[src/rtl/vga_pkg.sv]
`timescale 1ns/1ps
`default_nettype none
// ============================================================================
// Module      : vga_pkg
// Description : Shared 640x480@60 Hz timing constants, coordinate types and
//               a small window-decode helper for the VGA scan generator and
//               every draw block that consumes its coordinates.
// Revision    : 1.0 - initial release
// ============================================================================
package vga_pkg;

    // Coordinate and frame-counter widths
    localparam int unsigned COORD_W   = 10;
    localparam int unsigned FRAME_W   = 16;

    // Raw timing constants (system clock 100 MHz, pixel clock 25 MHz)
    localparam int unsigned CLK_DIV   = 4;
    localparam int unsigned H_VISIBLE = 640;
    localparam int unsigned H_FRONT   = 16;
    localparam int unsigned H_SYNC    = 96;
    localparam int unsigned H_BACK    = 48;
    localparam int unsigned V_VISIBLE = 480;
    localparam int unsigned V_FRONT   = 10;
    localparam int unsigned V_SYNC    = 2;
    localparam int unsigned V_BACK    = 33;

    // Derived timing
    localparam int unsigned H_TOTAL   = H_VISIBLE + H_FRONT + H_SYNC + H_BACK;
    localparam int unsigned V_TOTAL   = V_VISIBLE + V_FRONT + V_SYNC + V_BACK;
    localparam int unsigned HS_START  = H_VISIBLE + H_FRONT;
    localparam int unsigned HS_END    = HS_START + H_SYNC;
    localparam int unsigned VS_START  = V_VISIBLE + V_FRONT;
    localparam int unsigned VS_END    = VS_START + V_SYNC;
    localparam int unsigned REF_LINE  = V_VISIBLE;

    typedef logic [COORD_W-1:0] coord_t;
    typedef logic [FRAME_W-1:0] frame_t;

    // True when lo <= pos < hi; compared at 32 bits so hi may equal 2**COORD_W
    function automatic logic in_window(coord_t pos, int unsigned lo, int unsigned hi);
        return (32'(pos) >= lo) && (32'(pos) < hi);
    endfunction

endpackage
`default_nettype wire

[src/rtl/vga_sync_gen_if.sv]
`timescale 1ns/1ps
`default_nettype none
// ============================================================================
// Module      : vga_sync_gen_if
// Description : Pixel-coordinate / sync bundle driven by the scan generator
//               and consumed by draw blocks and the VGA pin drivers.
// Revision    : 1.0 - initial release
// ============================================================================
interface vga_sync_gen_if;
    import vga_pkg::*;

    coord_t hc;
    coord_t vc;
    logic   pix_tick;
    logic   video_on;
    logic   hsync;
    logic   vsync;
    logic   ref_tick;
    frame_t frame_cnt;

    modport master (
        output hc, vc, pix_tick, video_on, hsync, vsync, ref_tick, frame_cnt
    );

    modport slave (
        input  hc, vc, pix_tick, video_on, hsync, vsync, ref_tick, frame_cnt
    );

endinterface
`default_nettype wire

[src/rtl/vga_pix_div.sv]
`timescale 1ns/1ps
`default_nettype none
// ============================================================================
// Module      : vga_pix_div
// Description : Pixel-enable divider. Counts system clocks 0..CLK_DIV-1 and
//               flags the advance edge when the count is at its last value.
//               With CLK_DIV=1 every edge is an advance edge.
// Revision    : 1.0 - initial release
// ============================================================================
module vga_pix_div #(
    parameter int unsigned CLK_DIV = 4
) (
    input  logic clk,
    input  logic rst_n,
    output logic adv
);

    // A 1-bit counter is kept for CLK_DIV=1; it simply stays at zero
    localparam int unsigned      DIV_W    = (CLK_DIV > 1) ? $clog2(CLK_DIV) : 1;
    localparam logic [DIV_W-1:0] DIV_LAST = DIV_W'(CLK_DIV - 1);

    if ((CLK_DIV < 1) || (CLK_DIV > 16)) begin : g_bad_div
        $error("vga_pix_div: CLK_DIV must lie in 1..16");
    end

    logic [DIV_W-1:0] div_cnt_q;
    logic [DIV_W-1:0] div_cnt_d;

    assign adv = (div_cnt_q == DIV_LAST);

    // Next divider count: wrap to zero on the advance edge
    always_comb begin
        div_cnt_d = div_cnt_q + 1'b1;
        if (adv) begin
            div_cnt_d = '0;
        end
    end

    // Divider register
    always_ff @(posedge clk or negedge rst_n) begin
        if (!rst_n) begin
            div_cnt_q <= '0;
        end else begin
            div_cnt_q <= div_cnt_d;
        end
    end

endmodule
`default_nettype wire

[src/rtl/vga_sync_gen.sv]
`timescale 1ns/1ps
`default_nettype none
// ============================================================================
// Module      : vga_sync_gen
// Description : VGA scan generator. Produces hc/vc coordinates, active-low
//               hsync/vsync, video_on, a per-pixel tick, a once-per-frame
//               ref_tick at the start of vertical blank and a frame counter.
//               Sync/video_on are decoded from the next coordinates so every
//               output changes on the same edge as hc/vc.
// Revision    : 1.0 - initial release
// ============================================================================
module vga_sync_gen
    import vga_pkg::*;
#(
    parameter int unsigned CLK_DIV   = vga_pkg::CLK_DIV,
    parameter int unsigned H_VISIBLE = vga_pkg::H_VISIBLE,
    parameter int unsigned H_FRONT   = vga_pkg::H_FRONT,
    parameter int unsigned H_SYNC    = vga_pkg::H_SYNC,
    parameter int unsigned H_BACK    = vga_pkg::H_BACK,
    parameter int unsigned V_VISIBLE = vga_pkg::V_VISIBLE,
    parameter int unsigned V_FRONT   = vga_pkg::V_FRONT,
    parameter int unsigned V_SYNC    = vga_pkg::V_SYNC,
    parameter int unsigned V_BACK    = vga_pkg::V_BACK,
    // Value frame_cnt takes in reset; nonzero only to preload near the wrap
    parameter frame_t      FRAME_RST = '0
) (
    input  logic           clk,
    input  logic           rst_n,
    vga_sync_gen_if.master vga
);

    localparam int unsigned H_TOTAL  = H_VISIBLE + H_FRONT + H_SYNC + H_BACK;
    localparam int unsigned V_TOTAL  = V_VISIBLE + V_FRONT + V_SYNC + V_BACK;
    localparam int unsigned HS_START = H_VISIBLE + H_FRONT;
    localparam int unsigned HS_END   = HS_START + H_SYNC;
    localparam int unsigned VS_START = V_VISIBLE + V_FRONT;
    localparam int unsigned VS_END   = VS_START + V_SYNC;
    localparam int unsigned REF_LINE = V_VISIBLE;

    // Coordinates must fit COORD_W bits and the blanking line must exist
    if ((H_TOTAL > (2 ** COORD_W)) || (V_TOTAL > (2 ** COORD_W))) begin : g_bad_totals
        $error("vga_sync_gen: H_TOTAL and V_TOTAL must not exceed 1024");
    end
    if ((H_VISIBLE == 0) || (V_VISIBLE == 0) || (V_TOTAL <= V_VISIBLE)) begin : g_bad_visible
        $error("vga_sync_gen: visible area must be nonzero and followed by vertical blank");
    end

    logic   adv;
    logic   h_last;
    logic   v_last;

    coord_t hc_q,        hc_d;
    coord_t vc_q,        vc_d;
    logic   pix_tick_q,  pix_tick_d;
    logic   video_on_q,  video_on_d;
    logic   hsync_q,     hsync_d;
    logic   vsync_q,     vsync_d;
    logic   ref_tick_q,  ref_tick_d;
    frame_t frame_cnt_q, frame_cnt_d;

    vga_pix_div #(
        .CLK_DIV (CLK_DIV)
    ) u_pix_div (
        .clk   (clk),
        .rst_n (rst_n),
        .adv   (adv)
    );

    assign h_last = (32'(hc_q) == (H_TOTAL - 1));
    assign v_last = (32'(vc_q) == (V_TOTAL - 1));

    // Next scan position: step one pixel per advance edge, wrap line and frame
    always_comb begin
        hc_d = hc_q;
        vc_d = vc_q;
        if (adv) begin
            if (h_last) begin
                hc_d = '0;
                vc_d = v_last ? '0 : vc_q + 1'b1;
            end else begin
                hc_d = hc_q + 1'b1;
            end
        end
    end

    // Output decode from the next position so outputs align with hc/vc
    always_comb begin
        hsync_d     = !in_window(hc_d, HS_START, HS_END);
        vsync_d     = !in_window(vc_d, VS_START, VS_END);
        video_on_d  = (32'(hc_d) < H_VISIBLE) && (32'(vc_d) < V_VISIBLE);
        pix_tick_d  = adv;
        // Only an advance can move the scan onto (0, REF_LINE), so this is one clk wide
        ref_tick_d  = adv && (hc_d == '0) && (32'(vc_d) == REF_LINE);
        frame_cnt_d = frame_cnt_q;
        if (ref_tick_d) begin
            frame_cnt_d = frame_cnt_q + 1'b1;
        end
    end

    // Output and counter registers; reset state matches position (0,0)
    always_ff @(posedge clk or negedge rst_n) begin
        if (!rst_n) begin
            hc_q        <= '0;
            vc_q        <= '0;
            pix_tick_q  <= 1'b0;
            video_on_q  <= 1'b1;
            hsync_q     <= 1'b1;
            vsync_q     <= 1'b1;
            ref_tick_q  <= 1'b0;
            frame_cnt_q <= FRAME_RST;
        end else begin
            hc_q        <= hc_d;
            vc_q        <= vc_d;
            pix_tick_q  <= pix_tick_d;
            video_on_q  <= video_on_d;
            hsync_q     <= hsync_d;
            vsync_q     <= vsync_d;
            ref_tick_q  <= ref_tick_d;
            frame_cnt_q <= frame_cnt_d;
        end
    end

    assign vga.hc        = hc_q;
    assign vga.vc        = vc_q;
    assign vga.pix_tick  = pix_tick_q;
    assign vga.video_on  = video_on_q;
    assign vga.hsync     = hsync_q;
    assign vga.vsync     = vsync_q;
    assign vga.ref_tick  = ref_tick_q;
    assign vga.frame_cnt = frame_cnt_q;

endmodule
`default_nettype wire

[src/flat_wrapper.sv]
// flat-port wrapper written by rule: the top's interface ports become plain ports
module vga_sync_gen_flat import vga_pkg::*;
#(
    parameter int unsigned CLK_DIV   = vga_pkg::CLK_DIV,
    parameter int unsigned H_VISIBLE = vga_pkg::H_VISIBLE,
    parameter int unsigned H_FRONT   = vga_pkg::H_FRONT,
    parameter int unsigned H_SYNC    = vga_pkg::H_SYNC,
    parameter int unsigned H_BACK    = vga_pkg::H_BACK,
    parameter int unsigned V_VISIBLE = vga_pkg::V_VISIBLE,
    parameter int unsigned V_FRONT   = vga_pkg::V_FRONT,
    parameter int unsigned V_SYNC    = vga_pkg::V_SYNC,
    parameter int unsigned V_BACK    = vga_pkg::V_BACK,
                                                                            
    parameter frame_t      FRAME_RST = '0
)
  (clk, rst_n, vga_hc, vga_vc, vga_pix_tick, vga_video_on, vga_hsync, vga_vsync, vga_ref_tick, vga_frame_cnt);
  vga_sync_gen_if vga_i ();
  input  logic clk;
  input  logic rst_n;
  output wire logic [$bits(vga_i.hc)-1:0] vga_hc;
  output wire logic [$bits(vga_i.vc)-1:0] vga_vc;
  output wire logic [$bits(vga_i.pix_tick)-1:0] vga_pix_tick;
  output wire logic [$bits(vga_i.video_on)-1:0] vga_video_on;
  output wire logic [$bits(vga_i.hsync)-1:0] vga_hsync;
  output wire logic [$bits(vga_i.vsync)-1:0] vga_vsync;
  output wire logic [$bits(vga_i.ref_tick)-1:0] vga_ref_tick;
  output wire logic [$bits(vga_i.frame_cnt)-1:0] vga_frame_cnt;
  assign vga_hc = vga_i.hc;
  assign vga_vc = vga_i.vc;
  assign vga_pix_tick = vga_i.pix_tick;
  assign vga_video_on = vga_i.video_on;
  assign vga_hsync = vga_i.hsync;
  assign vga_vsync = vga_i.vsync;
  assign vga_ref_tick = vga_i.ref_tick;
  assign vga_frame_cnt = vga_i.frame_cnt;
  vga_sync_gen #(.CLK_DIV(CLK_DIV), .H_VISIBLE(H_VISIBLE), .H_FRONT(H_FRONT), .H_SYNC(H_SYNC), .H_BACK(H_BACK), .V_VISIBLE(V_VISIBLE), .V_FRONT(V_FRONT), .V_SYNC(V_SYNC), .V_BACK(V_BACK), .FRAME_RST(FRAME_RST)) u_core (.clk(clk), .rst_n(rst_n), .vga(vga_i));
endmodule
[config.mk]
export PLATFORM = ihp-sg13g2
export DESIGN_NAME = vga_sync_gen_flat
export DESIGN_NICKNAME = d
export VERILOG_FILES = /design/src/rtl/vga_pkg.sv /design/src/rtl/vga_sync_gen_if.sv /design/src/rtl/vga_pix_div.sv /design/src/rtl/vga_sync_gen.sv /design/src/flat_wrapper.sv
export SDC_FILE = /design/constraint.sdc
export NUM_CORES = 1
export LEC_CHECK = 0
export ABC_AREA = 1
export BUFFER_PORTS_ARGS = -buffer_cell sg13g2_buf_4
export CORE_MARGIN = 20
export CORE_UTILIZATION = 42
export DETAILED_ROUTE_END_ITERATION = 8
export GPL_TIMING_DRIVEN = 0
export PLACE_DENSITY_LB_ADDON = 0.08
export SLEW_MARGIN = 20
export SYNTH_ARGS = -nofsm -noshare
export SYNTH_HDL_FRONTEND = slang
export SYNTH_SLANG_ARGS = --single-unit
[constraint.sdc]
create_clock -name clk -period 3.14 [get_ports clk]
set_input_delay 0.314 -clock clk [delete_from_list [all_inputs] [get_ports clk]]
set_output_delay 0.314 -clock clk [all_outputs]
set_load 0.05 [all_outputs]
-- After elaboration in Yosys (flattened, before gate mapping)
Index checks and enable logic that the tools add are counted.
- register bits after elaboration: 43
- bits of input ports: 2
- output and inout port bits: 41
- logic and storage cells: 37
- add/sub/neg operators: 4
- $lt $le $gt $ge: 6
- equality and inequality tests: 4
- multiplexer cells: 6
- reduce and logical (&&, ||, !) cells: 8
- operators by type and width (cell ; number):
    2-to-1 mux 10 bit ; 5
    adder 10 x 1 -> 10 bit, second input constant ; 2
    equality test 10 bit, second input constant ; 2
    < comparator 10 bit, second input constant ; 2
    < comparator 10 x 9 -> 1 bit, second input constant ; 2
    adder 16 x 1 -> 16 bit, second input constant ; 1
    equality test 10 x 9 -> 1 bit, second input constant ; 1
    >= comparator 10 bit, second input constant ; 1
    >= comparator 10 x 9 -> 1 bit, second input constant ; 1
    zero test 10 bit ; 1
    logical AND 1 bit ; 5
    adder 2 x 1 -> 2 bit, second input constant ; 1
    equality test 2 bit, second input constant ; 1
    zero test 1 bit ; 2
    2-to-1 mux 2 bit ; 1

-- Longest topological paths before layout
Gate-level depths: netlist of run 1.
- word-level depth: 7
- gate-level depth with buffers: 17
- mapped depth without buffers: 16

-- Hierarchy
A second synthesis of run 1 with hierarchy kept.
- cell total of the unflattened synthesis: 280
- area, all modules: 4254.8 µm²
- by module, submodules not included (module ; instances ; cells an instance ; area each (µm²) ; seq. area each (µm²)):
    vga_sync_gen ; 1 ; 274 ; 4124.1 ; 2008.5
    vga_pix_div ; 1 ; 6 ; 130.6 ; 98.0

-- Least setup slack after synthesis of run 1
OpenSTA, ideal clock, no wires.
- path kind: reg2reg
- start: register u_core.hc_q[2], in the netlist u_core.vga.hc[2]
- end: register u_core.frame_cnt_q[10], in the netlist u_core.vga.frame_cnt[10]
- library setup time: 0.116 ns
- arrival: 1.616 ns
- required time: 3.024 ns
- path slack: 1.408 ns
- stages on the path, launching flop included: 16
- path buffers: 1
- clock period less this slack: 1.732 ns
- path through: dfrbpq_1 nand2_1 nor2_2 nand2_2 nor2_2 nand2_2 xnor2_1 nand2_1 nor2b_1 nand2_1 nor3_2 nand2_2 nor2_2 buf_8 nand2_2 nand2_2
- longest elaborated chain between the ends: 6
- elaborated cells between the ends (all ways): 10
- those cells by class: add/sub: 1; eq/ne: 2; mux: 4; reduce/logical: 3
- RTL lines (item ; RTL line ; text):
    from (decl) ; vga_sync_gen.sv:52 ; coord_t hc_q, hc_d;
    from (signal assigned) ; vga_sync_gen.sv:103 ; hc_q <= '0;
    from (signal assigned) ; vga_sync_gen.sv:112 ; hc_q <= hc_d;
    adder 10 x 1 -> 10 bit / equality test 10 bit (equally long branches) ; vga_sync_gen.sv:81, vga_sync_gen.sv:69 ;
    2-to-1 mux 10 bit ; vga_sync_gen.sv:77 ; if (h_last) begin
    2-to-1 mux 10 bit ; vga_sync_gen.sv:76 ; if (adv) begin
    zero test 10 bit ; vga_sync_gen.sv:93 ; ref_tick_d = adv && (hc_d == '0) && (32'(vc_d) == REF_LINE);
    logical AND 1 bit ; vga_sync_gen.sv:93 ;
    logical AND 1 bit (*) ; vga_sync_gen.sv:93 ;
    to (signal assigned) ; vga_sync_gen.sv:119 ; frame_cnt_q <= frame_cnt_d;
    to (decl) ; vga_sync_gen.sv:59 ; frame_t frame_cnt_q, frame_cnt_d;
Mark *: on every way between the ends. The rest lies on a longest branch, timed or not.
A chain may end at the register's enable or synchronous reset.

-- Worst setup path after layout of run 1
- start: register u_core.u_pix_div.div_cnt_q[0]
- end: register u_core.frame_cnt_q[13], in the netlist u_core.vga.frame_cnt[13]
- longest elaborated chain between the ends: 5
- elaborated cells between the ends (all ways): 7
- those cells by class: eq/ne: 2; mux: 2; reduce/logical: 3
- RTL lines (item ; RTL line ; text):
    from (decl) ; vga_pix_div.sv:26 ; logic [DIV_W-1:0] div_cnt_q;
    from (signal assigned) ; vga_pix_div.sv:44 ; div_cnt_q <= div_cnt_d;
    equality test 2 bit (*) ; vga_pix_div.sv:29 ; assign adv = (div_cnt_q == DIV_LAST);
    2-to-1 mux 10 bit ; vga_sync_gen.sv:76 ;
    zero test 10 bit ; vga_sync_gen.sv:93 ;
    logical AND 1 bit ; vga_sync_gen.sv:93 ;
    logical AND 1 bit (*) ; vga_sync_gen.sv:93 ;
Marks and branches as above.

==> run metrics, run 1 <==
Final ANT Viol Nets 0; clock-pin slew on the worst setup and hold paths 50 ps; Required @ worst endpoint 3250 ps; via count 1930; GR Util All Layers 0.0578; mux share of post-synthesis cell area 0; first-pass GRT wire length 12900 um; initial antenna violation count 0; RSZ-0062 raised after global routing no; Post-synth top flop dfrbpq_1; syn_nets 295; Total Neg Setup Slack 0 ps; largest family of logic cells by synthesized area simple AND/OR/NAND/NOR gates; Slew Viols, Final 0; crit path from u_core.u_pix_div.div_cnt_q[0]; first-pass iteration count of the detailed router 4; Post-CTS Hold Fix Bufs 0; worst min path class reg2reg; Ys Warns 1; CTS tree done; post-CTS setup buffers 0; worst r2r src u_core.u_pix_div.div_cnt_q[0]; final wirelength 7870 um; Fillers 598; Worst Hold Path EP u_core.u_pix_div.div_cnt_q[1]; Fmax achieved 470 MHz; Leak 323 nW; pwr dens 188 nW/um2; routability cong. 0.494; Tot Pwr 0.000980 W; vias in the first global route 2027; Slew @ Worst Pin 273 ps; wire length per cell 22.0 um; R2R setup slack 1010 ps; startpoint types register; Simple-Gate Fraction of Synth Area 0.354; Num CTS Buffers 9; row cnt 26; fin crit period 2130 ps; Synth top area share 0.480; Core Area 10000 um2; register area share after synthesis 0.480; maximum vdd drop 0.00394 V; DP HPWL 6170 um; Syn Inst Count 293; CP arrival 2240 ps; synthesis-to-layout area growth 19.0%; slew margin rel. 0.891; setup slack after layout 1010 ps; ANT cells 0; syn_area_per_cell 15.0 um2; io pins 43; Tap Count 0; worst flop-to-flop path endpoint u_core.vga.frame_cnt[13]; PortBufs 42; # nets final 357; outcome complete, no violations; largest net degree at the start of global routing 9; kind of critical path reg2reg; Die ar. 20200 um2; clock sinks 43; Setup Skew 7.08 ps; top-count cell post-synth nand2_1; chip height 142 um; Starting Density 0.438; fraction of layout cells with a size suffix above 1 0.302; final setup violating endpoints 0; post-route cell area 5220 um2; Horiz. Die Dim 142 um; Overflow after GRT 0; DRC errors left 0; max-fanout violation count 0; post-CTS resize count 0; Clock Latency Late Sink 230 ps; Max Buffers Root-to-Sink 2; maxcap violations 0; top cells by count, synth nand2_1 (53), dfrbpq_1 (43), inv_1 (42), nand2_2 (37), nor2_1 (23); post-synthesis xor/xnor area fraction 0.0861; Crit. End Element register; cells on worst reg2reg path 16; CTS H-tree depth 3; Period Utilization, post-route 0.677; root buf cell buf_4; worst hold stages 1; post-synth top area cell dfrbpq_1; worst hold start u_core.u_pix_div.div_cnt_q[1]; CP Max Fanout 8; Final Hold Fails 0; DR vias/cell 5.39; Post-Place Cell Area 5060 um2; Yosys cell types 22; post-synthesis compound-gate area fraction 0.0137; Seq cells post-synth 43; post-place setup slack 993 ps; Area contributors post-synth dfrbpq_1 (48%), nand2_2 (9.2%), nand2_1 (8.8%), xnor2_1 (6.6%), inv_1 (5.2%); initial drt markers 107; Post-Synthesis Cell Area 4390 um2
[worst max-delay path, cell delays in order (launching register included)]
cell and delay [ps]:
dfrbpq_1 220, nand2_2 100, nor2_2 120, nand2_2 130, nor2_2 80, nand2_2 90, xnor2_1 250, nand2_1 100
nor2b_1 60, nand2_1 70, nor3_2 90, nand2_2 70, nor2_2 150, buf_8 120, buf_1 220, nand2_2 90
nand2_2 40
[placed cells by master (no fill, tap or decap), drive strengths merged]
cell,count
nor3,14
xnor2,20
nand2,90
dfrbpq,43
buf,62
nand3b,1
nor2,32
inv,50
a221oi,1
nand2b,4
o21ai,2
xor2,6
nor2b,3
nand3,21
nand4,6
a21oi,3
[cells by family after synthesis]
group           after synthesis
simple gates                171
buf+inv                      47
flops                        43
xor+xnor                     26
compound gates                6
[registers in the layout, indices dropped and copies added (netlist names)]
register / flops
u_core.vga.frame_cnt: 16
u_core.vga.hc: 10
u_core.vga.vc: 10
u_core.u_pix_div.div_cnt_q: 2
u_core.vga.hsync: 1
u_core.vga.pix_tick: 1
u_core.vga.ref_tick: 1
u_core.vga.video_on: 1
u_core.vga.vsync: 1
[worst max path at each step]
stage	slack [ps]	end
5_1_grt	730	u_core.vga.frame_cnt[7]
6_report	1010	u_core.vga.frame_cnt[13]
3_3_place_gp	1260	u_core.vga.frame_cnt[6]
2_1_floorplan	1410	u_core.vga.frame_cnt[10]
3_5_place_dp	990	u_core.vga.frame_cnt[10]
4_1_cts	970	u_core.vga.frame_cnt[13]
[layout make-up]
class                           count  area [um2]  share of cell area
Buffer                              2        38.1             0.00730
Clock buffer                        9         131              0.0250
Clock inverter                      5        27.2             0.00522
Inverter                           45         250              0.0480
Multi-Input combinational cell    203        1990               0.381
Sequential cell                    43        2110               0.404
Timing Repair Buffer               51         675               0.129
[power by group]
| part | internal (W) | switching, W | total [W] |
|---|---|---|---|
| logic | 0.00000190 | 0.00000810 | 0.0000100 |
| registers | 0.000733 | 0 | 0.000733 |
| clock network | 0.000110 | 0.000127 | 0.000237 |
| total | 0.000845 | 0.000135 | 0.000980 |
[routing by layer]
| metal | vias up | GRT usage | wire [um] |
|---|---|---|---|
| Metal1 | 1070 | - | - |
| Metal3 | 8 | 0.0939 | 3670 |
| Metal5 | - | 0 | 0 |
| Metal4 | 0 | 0 | 42 |
| Metal2 | 852 | 0.143 | 4160 |
[metrics by stage]
step | hold WS [ps] | utilization | instances
3_5_place_dp | 273 | 0.506 | 344
4_1_cts | 288 | 0.522 | 358
5_1_grt | 301 | 0.522 | 358
6_report | 283 | 0.522 | 358
2_1_floorplan | 258 | - | 293
3_3_place_gp | 270 | 0.499 | 335
Note: power is estimated with default switching activity, not from simulation.
==> run 2, diff against run 1 <==
==> constraint.sdc (replaced) <==
create_clock -name clk -period 1.97 [get_ports clk]
set_input_delay 0.197 -clock clk [delete_from_list [all_inputs] [get_ports clk]]
set_output_delay 0.197 -clock clk [all_outputs]
set_load 0.05 [all_outputs]
==> run metrics, run 2 (synthesis results as in run 1) <==
DRC errors left 0 (unchanged); Tap Count 0 (unchanged); Final Hold Fails 0 (unchanged); maxcap violations 0 (unchanged); Final ANT Viol Nets 0 (unchanged); most frequent cells in the layout buf_4 (54), nand2_1 (51), inv_1 (47), dfrbpq_1 (43), nand2_2 (39); WL Metal3 3750 um (+2.1%); Die ar. 20200 um2 (unchanged); first-pass iteration count of the detailed router 4 (unchanged); initial antenna violation count 0 (unchanged); Slew Viols, Final 0 (unchanged); Post-CTS Hold Fix Bufs 0 (unchanged); Total Neg Setup Slack 0 ps (unchanged); Overflow after GRT 0 (unchanged); Required @ worst endpoint 2080 ps (-1170 ps); worst hold stages 1 (unchanged); Period Utilization, post-route 0.921 (+0.244); post-place setup slack -177 ps (-1170 ps); maximum vdd drop 0.00628 V (+59%); max FFs per register 16 (unchanged); CP arrival 1930 ps (-310 ps); worst min path class reg2reg; CP Max Fanout 8 (unchanged); outcome complete, no violations; Leak 313 nW (-3.1%); final wirelength 8130 um (+3.3%); # nets final 375 (+5.0%); via count 1964 (+1.8%); synthesis-to-layout area growth 22.6%; Slew @ Worst Pin 256 ps (-16.9 ps); Num CTS Buffers 9 (unchanged); ANT cells 0 (unchanged); sequential cell area 2110 um2 (unchanged); CTS H-tree depth 3 (unchanged); Crit path top cell by count nand2_2; root buf cell buf_4; Crit. End Element register; final setup violating endpoints 0 (unchanged); Setup Skew 7.45 ps (+0.367 ps); Fmax achieved 551 MHz (+17%); largest net degree at the start of global routing 9 (unchanged); routability cong. 0.494 (unchanged); slew margin rel. 0.898 (+0.00676); CP max-delay cell dfrbpq_1; Fillers 600 (+0.33%); clock-pin slew on the worst setup and hold paths 50 ps (about the same); fraction of layout cells with a size suffix above 1 0.306 (+0.00418); cells on worst reg2reg path 17 (+1); max-fanout violation count 0 (unchanged); PortBufs 42 (unchanged); Core Area 10000 um2 (unchanged); Max Buffers Root-to-Sink 2 (unchanged); startpoint types register; kind of critical path reg2reg; Metal4 wire length 44 um (+4.8%); DP HPWL 6170 um (unchanged); first-pass GRT wire length 12900 um (+0.17%); CTS tree done; DR vias/cell 5.22 (-3.1%); CP Cell Sequence nand2_2, nor2_2, buf_1, nand2_2, nor2_2, nand2_2, xnor2_1, buf_2, nand3_1, nor2_1, nand3_1, nor2_1, nand2_2, buf_4, buf_4, nand2_2, nand2_2; Starting Density 0.438 (unchanged); most common cell after layout, fill and taps aside buf_4; clock sinks 43 (unchanged); initial drt markers 81 (-24%); Multi-input gate area 2000 um2 (+0.36%); crit-path max cell delay 220 ps (-30 ps); pwr dens 290 nW/um2 (+55%); Metal2 WL 4340 um (+4.3%); vias in the first global route 2041 (+0.69%); setup slack after layout 155 ps (-859 ps); wire length per cell 21.6 um (-1.7%); Clock Latency Late Sink 230 ps (about the same); chip height 142 um (unchanged); fin crit period 1820 ps (-311 ps); Horiz. Die Dim 142 um (unchanged); GR Util All Layers 0.0580 (+0.000152); io pins 43 (unchanged); row cnt 26 (unchanged)
[run 2: final cells by class]
type,count,area share
flip-flops and latches,43,0.392
multi-input cells,203,0.372
repair buffers,69,0.154
inverters,45,0.0466
clock buffers,9,0.0243
plain buffers,2,0.00709
clock inverters,5,0.00506
[run 2: worst max-delay path, delay by kind of cell (launching register included)]
family | cells | cell delay, ps
DFF | 1 | 220
buffers and inverters | 4 | 420
and+or+nand+nor | 12 | 910
xor gates and xnor gates | 1 | 130
[run 2: path summary, 6_finish.rpt]
| kind | from | to | slack [ps] |
|---|---|---|---|
| worst max-delay path | u_core.u_pix_div.div_cnt_q[0] | u_core.vga.frame_cnt[6] | 150 |
| worst min-delay path | u_core.u_pix_div.div_cnt_q[1] | u_core.u_pix_div.div_cnt_q[1] | 280 |
| worst max register to register | u_core.u_pix_div.div_cnt_q[0] | u_core.vga.frame_cnt[6] | 150 |
| worst min register to register | u_core.u_pix_div.div_cnt_q[1] | u_core.u_pix_div.div_cnt_q[1] | 280 |
| max in group asynchronous | rst_n | u_core.vga.hc[0] | 1290 |
| min in group asynchronous | rst_n | u_core.vga.vc[8] | 320 |
[run 2: metal layers]
layer | track usage | vias up | part of all wire
Metal1 | - | 1108 | -
Metal2 | 0.143 | 850 | 0.53
Metal3 | 0.0948 | 6 | 0.46
Metal4 | 0 | 0 | 0.0054
Metal5 | 0 | - | 0
[run 2: per-stage QoR]
step,instance area (um2),instances,hold WS [ps],utilization,total power [W]
after CTS,5250,362,288,0.525,0.00157
after floorplan,4390,293,258,-,0.00118
after detailed placement,5060,344,273,0.506,0.00120
after global placement,5000,335,270,0.499,0.00120
after global routing,5380,376,298,0.538,0.00160
final,5380,376,284,0.538,0.00156
[run 2: what timing repair did]
item	4_1_cts	5_1_grt
setup endpoints to repair	8	16
hold endpoints to repair	0	0
setup buffers	4	14
pin swaps	3	7
gates resized for setup	2	4
[run 2: power by group]
part | total [W] | internal, W | switching [W]
registers | 0.00117 | 0.00117 | 0
clock network | 0.000377 | 0.000176 | 0.000201
logic | 0.0000158 | 0.00000302 | 0.0000127
==> run 3, diff against run 2 <==
--- a/config.mk
+++ b/config.mk
@@ -15,4 +15,5 @@
 export SLEW_MARGIN = 20
 export SYNTH_ARGS = -nofsm -noshare
 export SYNTH_HDL_FRONTEND = slang
+export SYNTH_HIERARCHICAL = 1
 export SYNTH_SLANG_ARGS = --single-unit
==> run metrics, run 3 <==
Worst Path Buf+Inv 5 (+1); CP Max Fanout 8 (unchanged); final setup violating endpoints 0 (unchanged); Period Utilization, post-route 0.903 (-0.0182); RSZ-0062 raised after global routing no; CP delay by family, top simple AND/OR/NAND/NOR gates; Synth top area share 0.495 (+0.0147); Fillers 549 (-8.5%); Critical Path Sink u_core/vga.frame_cnt[3]; Core Area 9480 um2 (-5.2%); CP Cell Sequence nand2_1, inv_2, nand2_2, nor2b_2, nand4_1, buf_4, nor3_2, nand2_2, nand2_1, nand3_1, inv_2, nor2_1, nand2_2, buf_8, buf_4, nand2_2, nand2_2; Overflow after GRT 0 (unchanged); top cells by count, synth nand2_1 (55), dfrbpq_1 (43), nand2_2 (37), inv_1 (34), nor2_1 (23); first-pass GRT wire length 11600 um (-9.9%); Max Buffers Root-to-Sink 2 (unchanged); Final ANT Viol Nets 0 (unchanged); DR vias/cell 5.16 (-1.2%); root buf cell buf_4; Area contributors post-synth dfrbpq_1 (50%), nand2_2 (9.5%), nand2_1 (9.4%), inv_1 (4.3%), xnor2_1 (4.1%); Slew Viols, Final 0 (unchanged); Post-synth top flop dfrbpq_1; R2R setup slack 190 ps (+40 ps); Yosys cell types 21 (-4.5%); max FFs per register 16 (unchanged); first-pass iteration count of the detailed router 4 (unchanged); CTS H-tree depth 3 (unchanged); slew margin rel. 0.904 (+0.00650); initial antenna violation count 0 (unchanged); DP HPWL 5650 um (-8.4%); vias in the first global route 1866 (-8.6%); final wirelength 7370 um (-9.4%); Horiz. Die Dim 141 um (-1.1%); Stages on worst setup path 17 (unchanged); Total Neg Setup Slack 0 ps (unchanged); DRC errors left 0 (unchanged); fin crit period 1780 ps (-35.9 ps); worst flop-to-flop path endpoint u_core/vga.frame_cnt[3]; largest net degree at the start of global routing 9 (unchanged); syn_nets 282 (-4.4%); CP arrival 1900 ps (-30 ps); CTS tree done; pwr dens 302 nW/um2 (+3.9%); worst min path class reg2reg; row cnt 25 (-3.8%); Required @ worst endpoint 2090 ps (about the same); crit path from u_core/u_pix_div/div_cnt_q[0]; clock-pin slew on the worst setup and hold paths 40 ps (about the same); worst r2r src u_core/u_pix_div/div_cnt_q[0]; initial drt markers 63 (-22%); Crit path top cell by count nand2_2; clock sinks 43 (unchanged); Die ar. 19800 um2 (-2.1%); ANT cells 0 (unchanged); Clock Latency Late Sink 230 ps (about the same); synthesis-to-layout area growth 22.4%; crit-path max cell delay 200 ps (-20 ps); Seq cells post-synth 43 (unchanged); maximum vdd drop 0.00180 V (-71%); Setup Skew 5.13 ps (-2.32 ps); # nets final 357 (-4.8%); Ys Warns 5 (+4); most common cell after layout, fill and taps aside nand2_1; startpoint types register; via count 1847 (-6.0%); CP max-delay cell dfrbpq_2; GR Util All Layers 0.0544 (-0.00360); Leak 293 nW (-6.3%); io pins 43 (unchanged); wire length per cell 20.6 um (-4.8%); chip height 141 um (-1.1%); PortBufs 42 (unchanged); top-count cell post-synth nand2_1; most frequent cells in the layout nand2_1 (55), buf_4 (54), dfrbpq_1 (42), inv_1 (38), nand2_2 (37); Final Hold Fails 0 (unchanged); Tap Count 0 (unchanged); routability cong. 0.493 (-0.16%); Starting Density 0.449 (+0.0103); Syn Inst Count 280 (-4.4%); Post-Synthesis Cell Area 4250 um2 (-3.0%); post-synth top area cell dfrbpq_1; Slew @ Worst Pin 240 ps (-16.3 ps); register area share after synthesis 0.495 (+0.0147); Fmax achieved 562 MHz (+2.0%); kind of critical path reg2reg; fraction of layout cells with a size suffix above 1 0.313 (+0.00700); Num CTS Buffers 9 (unchanged); WHS 257 ps (-27.7 ps); maxcap violations 0 (unchanged); max-fanout violation count 0 (unchanged); Crit. End Element register; syn_area_per_cell 15.2 um2 (+1.5%); outcome complete, no violations; cells on worst reg2reg path 17 (unchanged)
-- run 3: final cells by class --
cell class | instances | area [um2] | share of cell area
plain buffers | 2 | 47.2 | 0.00906
clock buffers | 9 | 131 | 0.0251
clock inverters | 5 | 27.2 | 0.00523
inverters | 38 | 216 | 0.0415
multi-input cells | 197 | 1890 | 0.362
flip-flops and latches | 43 | 2110 | 0.405
repair buffers | 64 | 791 | 0.152
-- run 3: where the power goes --
| part | switching [W] | total (W) | internal (W) |
|---|---|---|---|
| Sequential | 0 | 0.00117 | 0.00117 |
| Combinational | 0.0000120 | 0.0000151 | 0.00000302 |
| Clock | 0.000211 | 0.000386 | 0.000176 |
-- run 3: through the flow --
step / setup slack (ps) / utilization / power, W / cell area, um2 / std cells
after floorplan: 326 / - / 0.00118 / 4250 / 280
after global placement: 40.9 / 0.513 / 0.00120 / 4860 / 322
after detailed placement: -217 / 0.520 / 0.00120 / 4930 / 331
after CTS: 14.7 / 0.539 / 0.00159 / 5110 / 347
after global routing: 16.8 / 0.549 / 0.00162 / 5210 / 358
final: 191 / 0.549 / 0.00157 / 5210 / 358
-- run 3: kinds of logic after synthesis --
| kind of cell | after synthesis | synth area share |
|---|---|---|
| flip-flops | 43 | 0.495 |
| AO/OA/AOI/OAI | 6 | 0.0128 |
| buffers and inverters | 40 | 0.0614 |
| AND/OR/NAND/NOR | 168 | 0.352 |
| XOR/XNOR | 23 | 0.0785 |
-- run 3: worst min-delay path by stage --
stage	start	endpoint	slack [ps]	cells past startpoint
floorplan	u_core/u_pix_div/div_cnt_q[0]	u_core/u_pix_div/div_cnt_q[0]	250	1
global placement	u_core/u_pix_div/div_cnt_q[0]	u_core/u_pix_div/div_cnt_q[0]	260	1
detailed placement	u_core/u_pix_div/div_cnt_q[0]	u_core/u_pix_div/div_cnt_q[0]	260	1
CTS	u_core/u_pix_div/div_cnt_q[0]	u_core/u_pix_div/div_cnt_q[0]	270	1
global route	u_core/u_pix_div/div_cnt_q[0]	u_core/u_pix_div/div_cnt_q[0]	270	1
finish	u_core/u_pix_div/div_cnt_q[0]	u_core/u_pix_div/div_cnt_q[0]	260	1
-- run 3: per-layer routing --
| metal | track usage | part of all wire | wire, um |
|---|---|---|---|
| Metal2 | 0.138 | 0.54 | 4010 |
| Metal3 | 0.0859 | 0.44 | 3240 |
| Metal4 | 0 | 0.015 | 112 |
| Metal5 | 0 | 0 | 0 |
-- run 3: timing repair --
| item | 4_1_cts | 5_1_grt |
|---|---|---|
| setup buffers | 2 | 11 |
| pin swaps | 1 | 5 |
| hold buffers | 0 | 0 |
| gates resized for setup | 2 | 4 |
| endpoints found under the setup margin | 8 | 14 |
-- run 3: worst register-to-register path, stage delays in order, from the launching register on --
cell and delay (ps):
dfrbpq_2 200, nand2_1 70, inv_2 70, nand2_2 80, nor2b_2 100, nand4_1 110, buf_4 120, nor3_2 150
nand2_2 90, nand2_1 50, nand3_1 170, inv_2 60, nor2_1 50, nand2_2 60, buf_8 80, buf_4 130
nand2_2 60, nand2_2 30
